==> src/rtl/gray_count_pkg.sv <==
// Shared types and helpers for the Gray-coded count tracker.
package gray_count_pkg;

    // Tracker state: whether a reference sample is held.
    typedef enum logic {
        EMPTY  = 1'b0,
        PRIMED = 1'b1
    } track_state_e;

    // Widest vector popcount accepts; narrower callers zero-extend.
    localparam int unsigned POP_MAX_W = 64;

    // Number of set bits in v.
    function automatic int unsigned popcount(input logic [POP_MAX_W-1:0] v);
        int unsigned cnt;
        cnt = 0;
        for (int i = 0; i < int'(POP_MAX_W); i++) begin
            cnt = cnt + 32'(v[i]);
        end
        return cnt;
    endfunction

endpackage

==> src/rtl/Gray_to_Binary.sv <==
// Combinational Gray-to-binary converter.
module Gray_to_Binary #(
    parameter int unsigned WIDTH = 4
) (
    input  logic [WIDTH-1:0] gray_in,
    output logic [WIDTH-1:0] binary_out
);

    // Each binary bit is the XOR of all Gray bits at or above it.
    for (genvar i = 0; i < int'(WIDTH); i++) begin : g_bit
        assign binary_out[i] = ^gray_in[WIDTH-1:i];
    end

endmodule

==> src/rtl/gray_count_tracker.sv <==
// Receive-side Gray count tracker: converts samples, reports step and flags multi-bit jumps.
module gray_count_tracker
    import gray_count_pkg::*;
#(
    parameter int unsigned WIDTH             = 4,
    parameter bit          CHECK_SINGLE_STEP = 1'b1
) (
    input  logic             clk,
    input  logic             sresetn,
    input  logic [WIDTH-1:0] gray_in,
    input  logic             gray_in_valid,
    input  logic             error_clear,
    output logic [WIDTH-1:0] binary_out,
    output logic             binary_out_valid,
    output logic [WIDTH-1:0] delta,
    output logic             wrapped,
    output logic             step_error,
    output logic             error_sticky,
    output logic             primed
);

    track_state_e     state_q, state_d;
    logic [WIDTH-1:0] gray_last_q, gray_last_d;
    logic [WIDTH-1:0] bin_last_q, bin_last_d;
    logic [WIDTH-1:0] delta_q, delta_d;
    logic             valid_q, valid_d;
    logic             wrapped_q, wrapped_d;
    logic             step_error_q, step_error_d;
    logic             error_sticky_q, error_sticky_d;
    logic             primed_q, primed_d;

    logic [WIDTH-1:0] bin_new;
    int unsigned      bit_flips;

    Gray_to_Binary #(.WIDTH(WIDTH)) u_g2b (
        .gray_in    (gray_in),
        .binary_out (bin_new)
    );

    // Bits changed between the incoming sample and the held reference.
    assign bit_flips = popcount(POP_MAX_W'(gray_in ^ gray_last_q));

    // Next-state, reference update, step/wrap/error evaluation.
    always_comb begin
        state_d        = state_q;
        gray_last_d    = gray_last_q;
        bin_last_d     = bin_last_q;
        delta_d        = delta_q;
        valid_d        = 1'b0;
        wrapped_d      = 1'b0;
        step_error_d   = 1'b0;

        if (gray_in_valid) begin
            valid_d     = 1'b1;
            gray_last_d = gray_in;
            bin_last_d  = bin_new;
            state_d     = PRIMED;
            case (state_q)
                EMPTY: begin
                    delta_d = '0;
                end
                PRIMED: begin
                    delta_d      = bin_new - bin_last_q;
                    wrapped_d    = (bin_last_q == '1) && (bin_new == '0);
                    step_error_d = CHECK_SINGLE_STEP && (bit_flips > 32'd1);
                end
                default: begin
                    delta_d = '0;
                end
            endcase
        end

        // Set wins over a simultaneous clear.
        error_sticky_d = step_error_d | (error_sticky_q & ~error_clear);
        primed_d       = (state_d == PRIMED);
    end

    // State and output registers with synchronous active-low reset.
    always_ff @(posedge clk) begin
        if (!sresetn) begin
            state_q        <= EMPTY;
            gray_last_q    <= '0;
            bin_last_q     <= '0;
            delta_q        <= '0;
            valid_q        <= 1'b0;
            wrapped_q      <= 1'b0;
            step_error_q   <= 1'b0;
            error_sticky_q <= 1'b0;
            primed_q       <= 1'b0;
        end else begin
            state_q        <= state_d;
            gray_last_q    <= gray_last_d;
            bin_last_q     <= bin_last_d;
            delta_q        <= delta_d;
            valid_q        <= valid_d;
            wrapped_q      <= wrapped_d;
            step_error_q   <= step_error_d;
            error_sticky_q <= error_sticky_d;
            primed_q       <= primed_d;
        end
    end

    assign binary_out       = bin_last_q;
    assign binary_out_valid = valid_q;
    assign delta            = delta_q;
    assign wrapped          = wrapped_q;
    assign step_error       = step_error_q;
    assign error_sticky     = error_sticky_q;
    assign primed           = primed_q;

endmodule

==> config.mk <==
export PLATFORM = asap7
export DESIGN_NAME = gray_count_tracker
export DESIGN_NICKNAME = d
export VERILOG_FILES = /design/src/rtl/gray_count_pkg.sv /design/src/rtl/Gray_to_Binary.sv /design/src/rtl/gray_count_tracker.sv
export SDC_FILE = /design/constraint.sdc
export NUM_CORES = 1
export LEC_CHECK = 0
export BUFFER_PORTS_ARGS = -buffer_cell BUFx2_ASAP7_75t_R
export CAP_MARGIN = 30
export CORE_ASPECT_RATIO = 1.4
export CORE_MARGIN = 2.5
export CORE_UTILIZATION = 40
export CORNER = BC
export CTS_CLUSTER_DIAMETER = 25
export DETAILED_ROUTE_END_ITERATION = 12
export PLACE_DENSITY = 0.61
export SLEW_MARGIN = 20
export SYNTH_ARGS = -nofsm -noshare
export SYNTH_HDL_FRONTEND = slang
export SYNTH_SLANG_ARGS = --single-unit
==> constraint.sdc <==
# times in ps, capacitances in fF
create_clock -name clk -period 240 [get_ports clk]
set_clock_uncertainty 15 [all_clocks]
set_input_delay 48 -clock clk [delete_from_list [all_inputs] [get_ports clk]]
set_output_delay 48 -clock clk [all_outputs]
set_load 2 [all_outputs]
==> asap7_excerpts/config.mk <==
# From asap7/config.mk (excerpt)
# The design's config.mk overrides what is set with ?=.
export DONT_USE_CELLS          = *x1p*_ASAP7* *xp*_ASAP7*
export DONT_USE_CELLS          += SDF* ICG*
export IO_PLACER_H             ?= M4
export IO_PLACER_V             ?= M5
export PLACE_DENSITY ?= 0.60
export MIN_ROUTING_LAYER       ?= M2
export MIN_CLK_ROUTING_LAYER   ?= M4
export MAX_ROUTING_LAYER       ?= M7
==> asap7_excerpts/tech.lef <==
# From asap7/lef/asap7_tech_1x_201209.lef (excerpt)
LAYER M2
  TYPE ROUTING ;
  DIRECTION HORIZONTAL ;
  WIDTH 0.018 ;
  PITCH 0.045 0.036 ;
END M2
LAYER M3
  TYPE ROUTING ;
  DIRECTION VERTICAL ;
  PITCH 0.036 ;
  WIDTH 0.018 ;
END M3
LAYER M4
  TYPE ROUTING ;
  DIRECTION HORIZONTAL ;
  PITCH 0.048 ;
  WIDTH 0.024 ;
END M4
LAYER M5
  TYPE ROUTING ;
  DIRECTION VERTICAL ;
  PITCH 0.048 ;
  WIDTH 0.024 ;
END M5
LAYER M6
  TYPE ROUTING ;
  DIRECTION HORIZONTAL ;
  PITCH 0.064 ;
  WIDTH 0.032 ;
END M6
LAYER M7
  TYPE ROUTING ;
  DIRECTION VERTICAL ;
  PITCH 0.064 ;
  WIDTH 0.032 ;
  TYPE ROUTING ;
  DIRECTION VERTICAL ;
END M7
# From asap7/lef/asap7sc7p5t_28_R_1x_220121a.lef (excerpt)
SITE asap7sc7p5t
  CLASS CORE ;
  SIZE 0.054 BY 0.270 ;
END asap7sc7p5t
==> asap7_excerpts/setRC.tcl <==
# From asap7/setRC.tcl (excerpt)
# kohm/um and fF/um, for estimates until the routed wires are extracted.
set_layer_rc -layer M2 -resistance 4.62311E-02 -capacitance 1.84542E-01
set_layer_rc -layer M3 -resistance 3.63251E-02 -capacitance 1.53955E-01
set_layer_rc -layer M4 -resistance 2.03083E-02 -capacitance 1.89434E-01
set_layer_rc -layer M5 -resistance 1.93005E-02 -capacitance 1.71593E-01
set_layer_rc -layer M6 -resistance 1.18619E-02 -capacitance 1.76146E-01
set_layer_rc -layer M7 -resistance 1.25311E-02 -capacitance 1.47030E-01
set_wire_rc -signal -resistance 3.23151E-02 -capacitance 1.73323E-01
set_wire_rc -clock -resistance 5.13971E-02 -capacitance 1.44549E-01
==> asap7_excerpts/cells.lib <==
/* Parts of the Liberty data used for synthesis and timing (excerpt, values as in the source).
   Cells: for some kinds of gate, the type with the most instances after synthesis (run 1). Some
   cells of the worst setup path after synthesis (run 1) are included. Delay tables are given for
   some arcs of that path, cut to the rows and columns near its slews and loads. Where several
   tables fit an arc's edges, the slowest sets its delay; tables that set no delay on this path are
   left out. Units and nominal conditions, the same in each file, are given once. Other cells,
   attributes and tables are omitted. */
/* asap7/lib/NLDM/asap7sc7p5t_AO_RVT_FF_nldm_211120.lib.gz */
library (asap7sc7p5t_AO_RVT_FF_nldm_211120) {
  delay_model : table_lookup;
  capacitive_load_unit (1,ff);
  leakage_power_unit : "1pW";
  time_unit : "1ps";
  voltage_unit : "1V";
  nom_temperature : 0;
  nom_voltage : 0.77;
  operating_conditions (PVT_0P77V_0C) {
    process : 1;
    temperature : 0;
    voltage : 0.77;
  }
  lu_table_template (delay_template_7x7_x1) {
    variable_1 : input_net_transition;
    variable_2 : total_output_net_capacitance;
  }
  cell (AO21x1_ASAP7_75t_R) {
    area : 0.08748;
    pin (Y) {
      direction : output;
      function : "(A1 * A2) + (B)";
      max_capacitance : 46.08;
      timing () {
        related_pin : "A2";
        timing_sense : positive_unate;
        timing_type : combinational;
        cell_fall (delay_template_7x7_x1) {
          index_1 ("5, 10");
          index_2 ("0.72, 1.44");
          values ( \
            "13.5205, 15.6911", \
            "14.8948, 17.0571" \
          );
        }
      }
    }
    pin (A1) {
      direction : input;
      capacitance : 0.620008;
    }
    pin (A2) {
      direction : input;
      capacitance : 0.634173;
    }
    pin (B) {
      direction : input;
      capacitance : 0.634463;
    }
  }
}
/* asap7/lib/NLDM/asap7sc7p5t_INVBUF_RVT_FF_nldm_220122.lib.gz */
library (asap7sc7p5t_INVBUF_RVT_FF_nldm_211120) {
  cell (INVx1_ASAP7_75t_R) {
    area : 0.04374;
    leakage_power () {
      value : 32.6162;
    }
    pin (Y) {
      direction : output;
      function : "!A";
      max_capacitance : 46.08;
    }
    pin (A) {
      direction : input;
      capacitance : 0.683716;
    }
  }
}
/* asap7/lib/NLDM/asap7sc7p5t_OA_RVT_FF_nldm_211120.lib.gz */
library (asap7sc7p5t_OA_RVT_FF_nldm_211120) {
  lu_table_template (delay_template_7x7_x1) {
    variable_1 : input_net_transition;
    variable_2 : total_output_net_capacitance;
  }
  cell (OA211x2_ASAP7_75t_R) {
    area : 0.11664;
    leakage_power () {
      value : 109.87;
    }
    pin (Y) {
      direction : output;
      function : "(A1 * B * C) + (A2 * B * C)";
      max_capacitance : 92.16;
      timing () {
        related_pin : "C";
        timing_sense : positive_unate;
        timing_type : combinational;
        when : "(A1 * A2 * B)";
        cell_fall (delay_template_7x7_x1) {
          index_1 ("5, 10");
          index_2 ("1.44, 2.88");
          values ( \
            "27.1437, 30.0481", \
            "28.6706, 31.5883" \
          );
        }
      }
    }
    pin (A1) {
      direction : input;
      capacitance : 0.541166;
    }
    pin (A2) {
      direction : input;
      capacitance : 0.570419;
    }
    pin (B) {
      direction : input;
      capacitance : 0.437017;
    }
    pin (C) {
      direction : input;
      capacitance : 0.447261;
    }
  }
}
/* asap7/lib/NLDM/asap7sc7p5t_SIMPLE_RVT_FF_nldm_211120.lib.gz */
library (asap7sc7p5t_SIMPLE_RVT_FF_nldm_250407) {
  lu_table_template (delay_template_7x7) {
    variable_1 : input_net_transition;
    variable_2 : total_output_net_capacitance;
  }
  cell (AND2x2_ASAP7_75t_R) {
    area : 0.08748;
    pin (Y) {
      direction : output;
      function : "(A * B)";
      max_capacitance : 92.16;
      timing () {
        related_pin : "B";
        timing_sense : positive_unate;
        timing_type : combinational;
        cell_fall (delay_template_7x7) {
          index_1 ("10, 20, 40");
          index_2 ("1.44, 2.88");
          values ( \
            "15.5715, 17.8149", \
            "18.7696, 20.9977", \
            "23.5796, 25.9486" \
          );
        }
      }
    }
    pin (A) {
      direction : input;
      capacitance : 0.565527;
    }
    pin (B) {
      direction : input;
      capacitance : 0.577011;
    }
  }
  cell (FAx1_ASAP7_75t_R) {
    area : 0.20412;
    pin (CON) {
      direction : output;
      function : "(!A * !B) + (!A * !CI) + (!B * !CI)";
      max_capacitance : 46.08;
      timing () {
        related_pin : "CI";
        timing_sense : negative_unate;
        timing_type : combinational;
        when : "(!A * B)";
        cell_rise (delay_template_7x7) {
          index_1 ("5, 10");
          index_2 ("0.72, 1.44, 2.88");
          values ( \
            "13.4748, 17.357, 24.9282", \
            "14.9002, 18.8075, 26.4331" \
          );
        }
      }
    }
    pin (SN) {
      direction : output;
      function : "(A * B * !CI) + (A * !B * CI) + (!A * B * CI) + (!A * !B * !CI)";
      max_capacitance : 46.08;
    }
    pin (A) {
      direction : input;
      capacitance : 2.04328;
    }
    pin (B) {
      direction : input;
      capacitance : 2.24198;
    }
    pin (CI) {
      direction : input;
      capacitance : 1.65129;
    }
  }
  cell (NAND2x1_ASAP7_75t_R) {
    area : 0.08748;
    cell_leakage_power : 73.0228;
    leakage_power () {
      value : 73.0228;
    }
    pin (Y) {
      direction : output;
      function : "(!A) + (!B)";
      max_capacitance : 46.08;
    }
    pin (A) {
      direction : input;
      capacitance : 1.07898;
    }
    pin (B) {
      direction : input;
      capacitance : 1.08055;
    }
  }
  cell (XOR2x1_ASAP7_75t_R) {
    area : 0.17496;
    pin (Y) {
      direction : output;
      function : "(A * !B) + (!A * B)";
      max_capacitance : 46.08;
      timing () {
        related_pin : "B";
        timing_sense : positive_unate;
        timing_type : combinational;
        when : "!A";
        cell_rise (delay_template_7x7) {
          index_1 ("5, 10");
          index_2 ("2.88, 5.76, 11.52");
          values ( \
            "19.0917, 26.2504, 40.6037", \
            "20.405, 27.6365, 42.0622" \
          );
        }
      }
    }
    pin (A) {
      direction : input;
      capacitance : 1.70045;
    }
    pin (B) {
      direction : input;
      capacitance : 1.69692;
    }
  }
}
/* asap7/lib/NLDM/asap7sc7p5t_SEQ_RVT_FF_nldm_220123.lib */
library (asap7sc7p5t_SEQ_RVT_FF_nldm_220123) {
  cell (DFFHQNx1_ASAP7_75t_R) {
    area : 0.2916;
    leakage_power () {
      value : 150.698;
    }
    pin (QN) {
      direction : output;
      function : "IQN";
      max_capacitance : 46.08;
    }
    pin (CLK) {
      direction : input;
      capacitance : 0.52201;
    }
    pin (D) {
      direction : input;
      capacitance : 0.62135;
    }
    ff (IQN,IQNN) {
      clocked_on : "CLK";
      next_state : "!D";
    }
  }
}
Word-level counts from Yosys, hierarchy flattened
Cells that the tools add are included.
{"block": "classes", "reduce_logical": 6, "n_eq_ne": 1, "n_bitwise": 5, "mul": 0, "muxes": 5, "shift": 0, "div_mod_pow": 0, "n_lt_le_gt_ge": 1, "n_addsub": 64}
{"op": "32-bit by 1-bit adder with 32-bit output, second input constant", "count": 32}
{"op": "31-bit by 1-bit adder with 32-bit output, second input constant", "count": 1}
{"op": "32-bit by 1-bit greater-than comparator with 1-bit output, second input constant", "count": 1}
{"op": "30-bit by 1-bit adder with 31-bit output, second input constant", "count": 1}
{"op": "29-bit by 1-bit adder with 30-bit output, second input constant", "count": 1}
{"op": "28-bit by 1-bit adder with 29-bit output, second input constant", "count": 1}
{"op": "27-bit by 1-bit adder with 28-bit output, second input constant", "count": 1}
{"op": "26-bit by 1-bit adder with 27-bit output, second input constant", "count": 1}
{"op": "25-bit by 1-bit adder with 26-bit output, second input constant", "count": 1}
{"op": "24-bit by 1-bit adder with 25-bit output, second input constant", "count": 1}
{"op": "23-bit by 1-bit adder with 24-bit output, second input constant", "count": 1}
{"op": "22-bit by 1-bit adder with 23-bit output, second input constant", "count": 1}
{"op": "21-bit by 1-bit adder with 22-bit output, second input constant", "count": 1}
{"op": "20-bit by 1-bit adder with 21-bit output, second input constant", "count": 1}
{"op": "19-bit by 1-bit adder with 20-bit output, second input constant", "count": 1}
{"op": "18-bit by 1-bit adder with 19-bit output, second input constant", "count": 1}
{"op": "17-bit by 1-bit adder with 18-bit output, second input constant", "count": 1}
{"op": "16-bit by 1-bit adder with 17-bit output, second input constant", "count": 1}
{"op": "15-bit by 1-bit adder with 16-bit output, second input constant", "count": 1}
{"op": "14-bit by 1-bit adder with 15-bit output, second input constant", "count": 1}
{"op": "13-bit by 1-bit adder with 14-bit output, second input constant", "count": 1}
{"op": "12-bit by 1-bit adder with 13-bit output, second input constant", "count": 1}
{"op": "11-bit by 1-bit adder with 12-bit output, second input constant", "count": 1}
{"op": "10-bit by 1-bit adder with 11-bit output, second input constant", "count": 1}
{"op": "other kinds (23)", "count": 27}
{"block": "word_totals", "latch_bits": 0, "romBits": 0, "mem_count": 0, "ff_bits": 17, "input_bits": 8, "mem_bits_rw": 0, "out_inout_bits": 13}

Longest topological paths before layout
Gate-level depths: netlist (run 1).
{"block": "logic_depth", "depth_word": 68, "ltp_mapped": 9}

By module
From an unflattened synthesis (run 1), not the netlist that was laid out.
{"block": "unflattened", "hier_cells": 95, "area_unflattened_um2": 12.860}
{"mod": "gray_count_tracker", "instances": 1, "area_each_um2": 12.116, "cells_per_inst": 90, "seq_area_each_um2": 4.957}
{"mod": "Gray_to_Binary", "instances": 1, "area_each_um2": 0.744, "cells_per_inst": 5, "seq_area_each_um2": 0.000}

Worst setup path before layout (run 1)
OpenSTA, ideal clock, no wires.
{"block": "synth_timing", "path_kind": "input to register", "startpoint": "in gray_in[2]", "endpoint": "reg delta_q[2] (netlist: delta[2])", "setup_slack_ps": -32.6, "stages": 9, "setup_ps": 10.1, "arrival_time_ps": 247.5, "required_time_ps": 214.9, "path_buffers": 0, "path_cell_list": "XOR2x1 > XNOR2x2 > XNOR2x1 > AND2x2 > FAx1 > XNOR2x2 > XNOR2x2 > AO21x1 > OA211x2"}
{"block": "synth_via", "elab_chain_cells": 3}
{"element": "start, declared", "line_no": "gray_count_tracker.sv:10", "rtl": "input logic [WIDTH-1:0] gray_in,"}
{"element": "4-bit parity, or another cell as far along", "line_no": "Gray_to_Binary.sv:11", "rtl": "assign binary_out[i] = ^gray_in[WIDTH-1:i];"}
{"element": "4-bit subtractor (*)", "line_no": "gray_count_tracker.sv:63", "rtl": "delta_d = bin_new - bin_last_q;"}
{"element": "4-bit case mux with 2 select lines (*)", "line_no": "gray_count_tracker.sv:58", "rtl": "case (state_q)"}
{"element": "end signal, assigned", "line_no": "gray_count_tracker.sv:94", "rtl": "delta_q <= delta_d;"}
{"element": "end, declared", "line_no": "gray_count_tracker.sv:25", "rtl": "logic [WIDTH-1:0] delta_q, delta_d;"}
Every way passes the cells marked *; elsewhere a longest branch is shown, timed or not.
A chain may end at the register's enable or synchronous reset.

Worst setup path in the final report (run 1)
{"block": "layout_timing", "startpoint": "in gray_in[3]", "endpoint": "reg delta_q[2] (netlist: delta[2])"}
The elaborated chain is that of the path after synthesis.

Cells and area after synthesis (run 1), for the excerpt's cell types
{"cell_type": "INVx1", "count": 18, "area_um2": 0.787}
{"cell_type": "DFFHQNx1", "count": 16, "area_um2": 4.666}
{"cell_type": "OA211x2", "count": 10, "area_um2": 1.166}
{"cell_type": "NAND2x1", "count": 10, "area_um2": 0.875}
{"cell_type": "AND2x2", "count": 2, "area_um2": 0.175}
{"cell_type": "FAx1", "count": 1, "area_um2": 0.204}
{"cell_type": "XOR2x1", "count": 1, "area_um2": 0.175}
{"cell_type": "AO21x1", "count": 1, "area_um2": 0.087}
{"cell_type": "types not in the excerpt (15)", "count": 38, "area_um2": 4.520}
{"cell_type": "all cells", "count": 97, "area_um2": 12.655}

Slew, load and delay along the worst setup path after synthesis (run 1)
OpenSTA, ideal clock, no wires.
{"block": "synth_path_start", "path_kind": "input to register", "input_arrival_ps": 48.0}
{"cell_type": "XOR2x1", "arc": "B -> Y", "edge_in_out": "rise -> rise", "input_slew_ps": 0.0, "fanout": 3, "load_fF": 3.33, "arc_delay_ps": 18.9}
{"cell_type": "XNOR2x2", "arc": "B -> Y", "edge_in_out": "rise -> fall", "input_slew_ps": 25.2, "fanout": 3, "load_fF": 5.02, "arc_delay_ps": 34.1}
{"cell_type": "XNOR2x1", "arc": "B -> Y", "edge_in_out": "fall -> fall", "input_slew_ps": 17.3, "fanout": 3, "load_fF": 3.36, "arc_delay_ps": 22.5}
{"cell_type": "AND2x2", "arc": "B -> Y", "edge_in_out": "fall -> fall", "input_slew_ps": 21.0, "fanout": 1, "load_fF": 1.65, "arc_delay_ps": 19.3}
{"cell_type": "FAx1", "arc": "CI -> CON", "edge_in_out": "fall -> rise", "input_slew_ps": 8.0, "fanout": 1, "load_fF": 1.01, "arc_delay_ps": 15.9}
{"cell_type": "XNOR2x2", "arc": "B -> Y", "edge_in_out": "rise -> rise", "input_slew_ps": 31.0, "fanout": 1, "load_fF": 1.01, "arc_delay_ps": 25.7}
{"cell_type": "XNOR2x2", "arc": "B -> Y", "edge_in_out": "rise -> fall", "input_slew_ps": 8.2, "fanout": 1, "load_fF": 0.63, "arc_delay_ps": 23.9}
{"cell_type": "AO21x1", "arc": "A2 -> Y", "edge_in_out": "fall -> fall", "input_slew_ps": 6.8, "fanout": 1, "load_fF": 0.44, "arc_delay_ps": 13.2}
{"cell_type": "OA211x2", "arc": "C -> Y", "edge_in_out": "fall -> fall", "input_slew_ps": 6.6, "fanout": 1, "load_fF": 0.62, "arc_delay_ps": 26.0}
{"block": "synth_path_end", "arrival_time_ps": 247.5, "required_time_ps": 214.9, "setup_slack_ps": -32.6}

==> results summary, run 1 <==
The number of failing hold endpoints at the final stage was 0. The minimum setup slack in the final design came out at between 6 and 7 ps. The global-route usage over all layers came out at roughly 2.8%. The total of endpoints with negative setup slack in the final report is 0.

The critical path arrival is around 240 ps. The final cell count without fillers came out at 170. The worst slack at placement is -35.4 ps.

The number of ports placed on the die boundary came out at 21. The core footprint came out at 29.2 sq um. The post-CTS clock slew at the launch and capture registers of the worst setup and hold paths came out at approximately 22 ps.

The first routing iteration left 8 violations. The number of nets handed over by synthesis was approximately 110. The post-synthesis cell area came out at between 10 and 15 sq um.

The flip-flop and latch count after synthesis came out at 16. The stage delay of the slowest cell on the critical path came out at between 30 and 40 ps. The sequential element share of the synthesized area came out at between 30% and 40%. The path class of the tightest hold or removal check is in2reg. The transition time at the pin with the least slew margin is about 63 ps. The routed wire length is 250 microns.

The total via count in the routed design is approximately 880. For this run, the detailed router's first-pass iteration total came to 2. IR analysis of the VDD net gives a maximum drop of just over 0.007 V. The Yosys warning count came out at 1. Using the TritonRoute via totals, the vias-per-cell ratio works out to 5.15.

The average size of a mapped cell is 0.130 sq um. The later pin in the worst-skew pair is clocked with a latency of roughly 33 ps. TritonCTS built the clock tree. The largest driver fanout on the critical path is 2. The library cells used most frequently in the layout, excluding fill and tap cells, are BUFx2, INVx1, DFFHQNx1. The wire length per cell is around 1.5 microns. The via count of the first global-routing pass came to between 800 and 900. The depth of the CTS H-tree is 1. The die extent in y is between 10 and 15 microns. Relative to the synthesized area, the layout overhead comes to 26.8%. The maximum operating frequency came out at approximately 4300 MHz. The critical path endpoint category is a flop. The first-pass GRT wire length is 418 microns. The flow ran to the end, and the final reports show no timing, DRC or antenna violations.

The static leakage is approximately 9.7 nW. The time the worst path needs with I/O delays and setup came out at 234 ps. The worst slew slack as a fraction of its limit is 80.3%.

The number of cells in the design after placement is roughly 170. The slowest stage cell on the critical path is XNOR2x2. The standard-cell row count came out at 23. The horizontal die dimension came out at slightly below 10 microns. The clock sink count came out at 16. The starting density of the core came out at a little over two fifths.

The number of nets in the final layout came out at 134. CTS placed an instance of BUFx2 at the clock tree root. The final max-slew violation count is 0.

The die area is roughly 110 sq um. The worst setup path is launched from a primary input. At the worst endpoint, the required time is between 200 and 300 ps. The maximum clock insertion buffer count came out at 2.

The hold buffer count at CTS is 0. The commonest non-fill, non-tap cell in the layout is BUFx2. The sum of overflow across all layers after global routing is 0. The post-CTS setup-driven buffer insertion count is 0.

The quantity of I/O buffers inserted on ports is 20. The worst hold-check slack is 12.8 ps. Routability-driven placement finished with a final weighted congestion of ~0.45. The number of maximum-capacitance constraint violations is 0. The total DRC errors in the routed layout is 0. The worst setup path category is in2reg. Walking the worst path, the cells encountered are BUFx2, XOR2x1, XNOR2x2, XNOR2x1, AND2x2, FAx1, XNOR2x2, XNOR2x2, AO21x1, OA211x2. The share of final-layout standard cells stronger than drive strength 1 is between 40% and 50%. The final clock period utilization by the worst path is 97.3%. The count of cell types in the netlist is 23. The maximum number of pins on one net before global-route repair came out at 14. The number of antenna diodes in the final layout is 0. In this run, post-CTS repair resized a total of 0 instances. The number of antenna-violating nets in the routed design is 0. The number of buffers added by the clock tree synthesis step is 3. The power density over the cells is roughly 16000 nW/um^2. Setup repair after global routing left no endpoint under its margin.

After legalization and detailed placement, the total HPWL measured around 210 microns. The synthesized instance count came out at 97. Among the stages of the critical path, the cell type that occurs most often is XNOR2x2.
## critical path, delay by kind of cell
kind                     cells  cell delay (ps)
XOR/XNOR                     5              115
AO/OA/AOI/OAI                2               31
AND/OR/NAND/NOR              1               18
adder cells (fa/ha/maj)      1               18
buffers and inverters        1               13
## kinds of logic after synthesis
family / share of synthesized area (%)
AO/OA/AOI/OAI: 18.8
XOR/XNOR: 14.3
adder cells (fa/ha/maj): 1.61
buffers and inverters: 9.68
flip-flops: 36.9
AND/OR/NAND/NOR: 18.8
## sequential cells by signal, summed over array words and instances, names as in the netlist
name / count
error_sticky: 1
binary_out: 3
step_error: 1
primed: 1
binary_out_valid: 1
wrapped: 1
gray_last_q: 4
delta: 4
## final cells by class
type,instances,area (sq um)
fillers,184,13.1
multi-input cells,58,6.77
flip-flops and latches,16,4.67
repair buffers,28,2.16
well taps,46,1.34
inverters,18,0.787
clock buffers,4,0.335
## final timing paths
kind / startpoint / depth (start not counted) / to / slack, ps
setup / recovery: gray_in[3] / 10 / delta[2] / 6
hold / removal: error_clear / 3 / error_sticky / 13
setup reg to reg: binary_out[1] / 6 / delta[2] / 41
hold reg to reg: error_sticky / 2 / error_sticky / 28
## cells in the mapped netlist
cell,n,area [sq um]
AND2x2,2,0.175
AND3x1,3,0.262
AO21x1,1,0.0875
AO31x2,1,0.233
AOI21x1,2,0.233
BUFx2,4,0.292
BUFx6f,1,0.146
DFFHQNx1,16,4.67
FAx1,1,0.204
INVx1,18,0.787
NAND2x1,10,0.875
NOR2x1,1,0.0875
NOR3x1,1,0.160
OA211x2,10,1.17
OA21x2,3,0.306
OAI21x1,3,0.350
OR2x2,1,0.0875
OR3x1,6,0.525
OR4x1,2,0.204
XNOR2x1,2,0.350
XNOR2x2,4,0.642
XOR2x1,1,0.175
XOR2x2,4,0.642
## report_power, final
part | total (mW) | switching (mW) | leakage [nW] | internal (mW)
sequential | 0.113 | 0.00502 | 2.58 | 0.108
combinational | 0.0762 | 0.0349 | 6.87 | 0.0413
clock | 0.0607 | 0.0338 | 0.217 | 0.0270
## metal layers
layer  global-route usage, %  wire length, microns  part of all wire, %
M2                      5.66                    96                   38
M3                      5.42                   120                   48
M4                      1.60                    21                  8.4
M5                      1.10                    12                  4.8
M6                         0                     0                    0
M7                         0                     0                    0
## stage by stage
| stage | power, mW | setup TNS (ps) | instance area [sq um] | utilization, % |
|---|---|---|---|---|
| 3_3_place_gp | 0.193 | -32.4 | 15.7 | 53.9 |
| 2_1_floorplan | 0.173 | -32.5 | 12.7 | - |
| 4_1_cts | 0.251 | 0 | 16.1 | 55.0 |
| 5_1_grt | 0.257 | 0 | 16.1 | 55.0 |
| 3_5_place_dp | 0.193 | -35.4 | 15.7 | 53.9 |
| 6_report | 0.250 | 0 | 16.1 | 55.0 |
Note: power is estimated with default switching activity, not from simulation.
==> run 2, diff against run 1 <==
- ABC_AREA: unset -> 1
- GPL_TIMING_DRIVEN: unset -> 0
==> run 2 against run 1 <==
Compared with the run above:
- combinational power up 6.8%
- sequential cell count is the same
- critical endpoint unchanged
- non-clock buffer count decreased by 5
- first-iteration DRC count grew to 4.1 times the previous value
- clock power rose by 2%
- utilization down 2.3 points
- synthesized area up 5.2%
- critical path type unchanged
- hold slack got worse by 2.4 ps
- global-route usage is essentially flat
- total power rose by 2.4%
- highest routed layer unchanged
- worst setup slack improved by 31 ps
- design area grew 2.4%
==> results summary, run 2 <==
The number of cells in the design after placement came out at 174 (+4.8%). The transition time at the pin with the least slew margin is 39.4 ps (-23.6 ps). The number of ports placed on the die boundary came out at 21 (unchanged).

Among the stages of the critical path, the cell type that occurs most often is XOR2x2. The most critical setup path has its endpoint at delta[2]. The core footprint is 31.1 sq um (+6.7%). The most used flip-flop cell after synthesis is DFFHQNx1.

The time the worst path needs with I/O delays and setup came to 203 ps (-30.6 ps). The vias per cell came to 4.95 (-3.8%). The worst hold-check slack is 10.3 ps (-2.43 ps). The number of buffers added by the clock tree synthesis step came out at 3 (unchanged). The clock latency on the worst-skew pair came out at 33 ps (about the same).

The maximum ir drop on the vdd rail is 0.00479 V (-34%). The via count of the first global-routing pass is 913 (+5.4%). The critical path arrival was 221 ps (-22 ps). The stage delay of the slowest cell on the critical path was 34 ps (+4 ps). The total via count in the routed design came to 881 (+0.69%). In the layout the commonest cells are BUFx2, INVx1, DFFHQNx1. The summed negative setup slack over all endpoints came out at 0 ps (unchanged). The depth of the CTS H-tree is 1 (unchanged). The final cell count without fillers came out at 178 (+4.7%). The sum of overflow across all layers after global routing came out at 0 (unchanged). The total of endpoints with negative setup slack in the final report was 0 (unchanged).

The M3 track demand over resource in global routing is 5.82% (+0.39 points). The starting DRC count in detailed routing is 33 (+25). In this run the critical register-to-register path is launched from binary_out[0]. The maximum clock insertion buffer count is 2 (unchanged).

The post-synthesis net count is 116 (+9.4%). The clock sink count came out at 16 (unchanged). The number of failing hold endpoints at the final stage is 0 (unchanged). The sum of buffers and inverters on the critical path was 2 (+1). The power density over the cells is 15500 nW/um^2 (about the same). The worst slew slack as a fraction of its limit came out at 87.7% (+7.4 points). The reg2reg setup slack came out at 60 ps (+18 ps). The sequential element share of the synthesized area came to 35.0% (-1.8 points). The global-route usage over all layers came out at 2.86% (+0.034 points).

The M2 track demand over resource came out at 4.90% (-0.76 points). The number of maximum-capacitance constraint violations is 0 (unchanged). The run finished with clean final reports. The capturing point of the worst reg2reg path is delta[2]. The maximum number of pins on one net before global-route repair came to 11 (-3).

The die area came out at 117 sq um (+2.7%). The static leakage came to 9.72 nW (+0.46%). The worst hold path class is in2reg. The worst setup path is captured at a flop.

The global-route track usage on M4 came out at 2.09% (+0.49 points). The slowest stage cell on the critical path is XOR2x2. The flip-flop and latch count after synthesis came out at 16 (unchanged). The share of flip-flops with an asynchronous set or reset after synthesis is 0% (unchanged).

After global routing, the most crowded layer is M3. The detailed-placement wirelength estimate came out at 214 microns (+2.9%). The synthesized instance count is 107 (+10%). The share of final-layout standard cells stronger than drive strength 1 was 43.1% (-2.9 points). The wire length per cell came out at 1.41 microns (-4.1%). The maximum operating frequency is 4930 MHz (+15%). The number of nets in the final layout came to 140 (+4.5%).

The number of cell instances on the worst register-to-register path came to 8 (+2). By count the netlist is led by INVx1, DFFHQNx1, OA21x2, NOR2x1. The required time at the worst-slack endpoint is 259 ps (+8 ps). The Yosys warning count is 1 (unchanged). The post-CTS setup-driven buffer insertion count came out at 0 (unchanged). The hold buffer count at CTS is 0 (unchanged). The quantity of I/O buffers inserted on ports was 19 (-5.0%).

The critical path in this run is classified as in2reg. The cell class contributing the biggest share of worst-path delay is XOR/XNOR gates. The final clock period utilization by the worst path is 84.6% (-13 points). TritonCTS built the clock tree.

The number of logic stages on the critical path including buffering was 9 (-1). The horizontal die dimension came out at 9.88 microns (+1.3%). The post-CTS clock slew at the launch and capture registers of the worst setup and hold paths came out at 22 ps (about the same).

The post-cts gate resize count is 0 (unchanged). The largest driver fanout on the critical path came out at 5 (+3). The starting density of the core is 42.7% (-0.63 points). The die extent in y is 11.8 microns (+1.5%). By instance count, the leading cell after synthesis is INVx1. STA classifies the critical path startpoint as a primary input. The area fraction of the dominant cell type after synthesis came to 35.0% (-1.8 points). The final max-slew violation count is 0 (unchanged).

The first-pass GRT wire length is 421 microns (+0.72%). The synthesized design spends more area on one cell type than any other, namely DFFHQNx1. The number of optimization iterations in the first detailed-route pass came out at 2 (unchanged). The number of diodes came out at 0 (unchanged).

The commonest non-fill, non-tap cell in the layout is BUFx2. The launching element of the worst setup path is gray_in[3]. The count of cell types in the netlist came out at 20 (-13%). The routed wire length came out at 251 microns (+0.40%). The layout overhead on the synthesized area came out at 23.4%.

The cell at the root of the clock tree is BUFx2. The post-synthesis cell area came out at 13.3 sq um (+5.2%). Setup repair after global routing left no endpoint under its margin. The standard-cell row count is 24 (+4.3%). The final weighted congestion in routability-driven placement is 0.462 (+1.6%). The signal on the critical path passes through BUFx2, XOR2x2, XOR2x2, INVx1, FAx1, AOI21x1, OA21x2, AO21x1, AND2x2. The total DRC errors in the routed layout is 0 (unchanged). The number of antenna-violating nets in the routed design came out at 0 (unchanged).

By area the synthesized netlist is led by DFFHQNx1, OA21x2, INVx1, AOI21x1, XNOR2x2. The average size of a mapped cell is 0.124 sq um (-4.6%).
[run 2: stage by stage]
step / total power [mW] / setup slack (ps) / cell area, sq um / utilization [%]
after floorplan: 0.183 / 20.0 / 13.3 / -
after global placement: 0.198 / -1.96 / 16.1 / 51.7
after detailed placement: 0.198 / -3.10 / 16.1 / 51.7
after CTS: 0.258 / 37.9 / 16.4 / 52.8
after global routing: 0.265 / 33.0 / 16.4 / 52.8
final: 0.255 / 37.1 / 16.4 / 52.8
[run 2: layout make-up]
type,count,area (sq um)
sequential,16,4.67
fill,189,14.7
inverter,22,0.962
tap,48,1.40
clock buffer,4,0.335
timing repair buffer,19,1.39
multi-input combinational,65,7.32
buffer,4,0.365
[run 2: logic make-up after synthesis]
kind of cell / count (synthesis) / synth area share [%]
xor+xnor: 10 / 12.0
buf+inv: 26 / 9.97
fa+ha+maj: 2 / 2.52
simple gates: 24 / 17.1
flops: 16 / 35.0
compound gates: 29 / 23.3
[run 2: how the worst min path moves through the flow]
stage	startpoint	to	slack [ps]	cells past startpoint
global route	gray_in_valid	gray_last_q[1]	9	2
finish	gray_in_valid	gray_last_q[1]	10	2
CTS	gray_in_valid	gray_last_q[1]	10	2
floorplan	gray_in_valid	gray_last_q[1]	29	1
detailed placement	delta[3]	delta[3]	31	3
global placement	delta[3]	delta[3]	30	3
[run 2: metal layers]
layer  vias up  wire length (microns)
M2         463                     86
M3          28                    123
M1         377                      -
M6           0                      0
M7           -                      0
M5           0                     13
M4          13                     27
[run 2: where the power goes]
part	total (mW)	switching [mW]	internal, mW
combinational	0.0814	0.0423	0.0391
clock	0.0619	0.0350	0.0270
sequential	0.112	0.00392	0.108
total	0.255	0.0812	0.174
==> run 3, diff against run 2 <==
- clock period: 240 -> 170 ps (I/O delays scaled with it)
==> run 3 against run 2 <==
Compared with the run above:
- via count rose by 3.1%
- sequential share of layout area fell by 1.7 points
- register-to-register slack got worse by 58 ps
- die area did not move
- critical endpoint unchanged
- combinational power rose by 56%
- critical path type unchanged
- global-route usage rose by 0.059 points
- sequential cell count did not move
- wire length rose by 2.8%
- the run now ends with setup timing unresolved
- final cell count rose by 3.4%
- worst setup slack got worse by 37 ps
- highest routed layer unchanged
- design area rose by 6.4%
==> results summary, run 3 (synthesized netlist as in run 2, its figures left out) <==
The total of endpoints with negative setup slack in the final report came out at 1 (+1). The starting density of the core was 42.7% (unchanged). In the layout the commonest cells are BUFx2, INVx1, DFFHQNx1. The cell count of the worst hold path came out at 3 (+1). The detailed-placement wirelength estimate came out at 216 microns (+0.93%). The routed wire length is 258 microns (+2.8%).

The path with the worst hold slack has its endpoint at error_sticky. The total power of the final layout is 372 uW (+46%). The run finished, with violations left. The number of ports placed on the die boundary was 21 (unchanged). The number of cells in the design after placement came out at 174 (unchanged). The largest driver fanout on the critical path came out at 4 (-1).

The clock latency on the worst-skew pair is 33 ps (about the same). The die area was 117 sq um (unchanged). The depth of the CTS H-tree was 1 (unchanged). The number of nets in the final layout came to 146 (+4.3%). The standard-cell row count was 24 (unchanged). The via count of the first global-routing pass is 915 (+0.22%). The maximum ir drop on the vdd rail came out at 0.00487 V (+1.6%). CTS placed an instance of BUFx2 at the clock tree root. The M3 track demand over resource in global routing came to 6.13% (+0.31 points). In this run the critical register-to-register path is captured at delta[2]. The core footprint is 31.1 sq um (unchanged). The worst hold path belongs to the class in2reg. The worst setup path category is in2reg. Static timing analysis puts the maximum clock frequency at about 6000 MHz. The number of optimization iterations in the first detailed-route pass is 2 (unchanged). The number of antenna-violating nets in the routed design is 0 (unchanged). The critical path arrival came out at 182 ps (-40 ps).

The worst hold-check slack is 3.38 ps (-6.96 ps). The commonest non-fill, non-tap cell in the layout is BUFx2. The M2 track demand over resource came out at 4.84% (-0.062 points).

The wire length per cell came out at 1.40 microns (-0.56%). The horizontal die dimension is 9.88 microns (unchanged). The share of final-layout standard cells stronger than drive strength 1 was 48.5% (+5.5 points).

The reg2reg setup slack is 1 ps (-58 ps). The clock sink count is 16 (unchanged). The global-route usage over all layers came out at 2.92% (+0.059 points). The starting DRC count in detailed routing is 16 (-52%). The source of the worst hold timing path is error_clear. The final cell count without fillers is 184 (+3.4%).

The sum of overflow across all layers after global routing came to 0 (unchanged). After global routing, the most crowded layer is M3. Setup repair after global routing could not meet its margin everywhere. The maximum clock insertion buffer count came out at 2 (unchanged). The die extent in y is 11.8 microns (unchanged).

The quantity of I/O buffers inserted on ports came out at 19 (unchanged). The worst slew slack as a fraction of its limit is 88.5% (+0.83 points). The final weighted congestion in routability-driven placement came out at 0.465 (+0.65%). The first-pass GRT wire length came to 424 microns (+0.71%). The static leakage is 10.8 nW (+11%). The worst register-to-register path begins at binary_out[0].

The power density over the cells came out at 21300 nW/um^2 (+37%). The element type at the critical path start is a primary input. The layout filler cell count came out at 197 (+4.2%). STA classifies the critical path endpoint as a flop. The transition time at the pin with the least slew margin came out at 36.7 ps (-2.67 ps).

TritonCTS built the clock tree. The maximum number of pins on one net before global-route repair is 11 (unchanged). The minimum setup slack in the final design is -0.334 ps (-37.4 ps). The time the worst path needs with I/O delays and setup came out at 170 ps. The global-route track usage on M4 is 2.05% (-0.034 points). The final reports fail on setup timing. The layout overhead on the synthesized area is 31.3%.

The number of buffers added by the clock tree synthesis step was 3 (unchanged). The final max-slew violation count came out at 0 (unchanged). The number of diodes came out at 0 (unchanged). The number of failing hold endpoints at the final stage came to 0 (unchanged). The total DRC errors in the routed layout came out at 0 (unchanged). The post-CTS clock slew at the launch and capture registers of the worst setup and hold paths came out at 22 ps (about the same).

The number of maximum-capacitance constraint violations came out at 0 (unchanged). The number of cell instances on the worst register-to-register path is 8 (unchanged). The required time at the worst-slack endpoint was 181 ps (-77 ps). The vias per cell came out at 4.93 (-0.30%).

The total via count in the routed design is 908 (+3.1%). The final clock period utilization by the worst path is 100%.
[run 3: cell types whose count changed in the layout (fill, tap and decap cells not counted)]
cell,previous run,this run
BUFx12f,0,3
INVx2,0,4
INVx1,22,18
BUFx3,0,4
BUFx6f,1,0
[run 3: where the power goes]
group          switching, mW  leakage (nW)  internal, mW
Sequential           0.00584          2.58         0.153
Combinational         0.0619          7.97        0.0651
Clock                 0.0486         0.217        0.0381
[run 3: layer usage]
layer | up-vias | wire (microns)
M7 | - | 0
M2 | 481 | 88
M5 | 0 | 11
M4 | 12 | 27
M1 | 389 | -
M3 | 26 | 130
M6 | 0 | 0
[run 3: per-stage QoR]
stage | cell area [sq um] | TNS [ps] | util (%) | worst slack (ps)
floorplan | 13.4 | -69.8 | - | -34.8
global placement | 16.2 | -152 | 52.1 | -55.2
detailed placement | 16.2 | -157 | 52.1 | -56.2
CTS | 17.6 | -0.510 | 56.4 | -0.510
global route | 17.5 | -5.76 | 56.1 | -5.76
finish | 17.5 | -0.334 | 56.1 | -0.334
[run 3: what timing repair did]
action,in CTS,in global routing
setup buffers,4,0
setup endpoints to repair,3,3
gates resized for setup,11,0
hold endpoints to repair,2,0
hold buffers,3,0
pin swaps,5,1
[run 3: worst max-delay path: stages]
cell     delay (ps)
BUFx2            15
XNOR2x2          28
NOR2x1           12
OAI21x1          13
INVx2             8
FAx1             17
AOI21x1          12
OA21x2           16
AO21x1           11
AND2x2           14
[run 3: final cells by class]
cell class,count,area (sq um),share of cell area [%]
plain buffers,3,0.408,2.34
clock buffers,4,0.335,1.92
inverters,22,1.02,5.84
multi-input cells,65,7.32,41.9
flip-flops and latches,16,4.67,26.7
well taps,48,1.40,8.01
repair buffers,26,2.33,13.3
[run 3: worst max-delay path by stage]
stage	from	endpoint	slack, ps	depth (start not counted)
floorplan	gray_in[1]	delta[2]	-35	10
global placement	gray_in[2]	delta[2]	-55	9
detailed placement	gray_in[3]	delta[2]	-56	9
CTS	gray_in[3]	delta[2]	-0.5	8
global route	binary_out[0]	delta[2]	-6	8
finish	gray_in[0]	delta[2]	-0.3	10
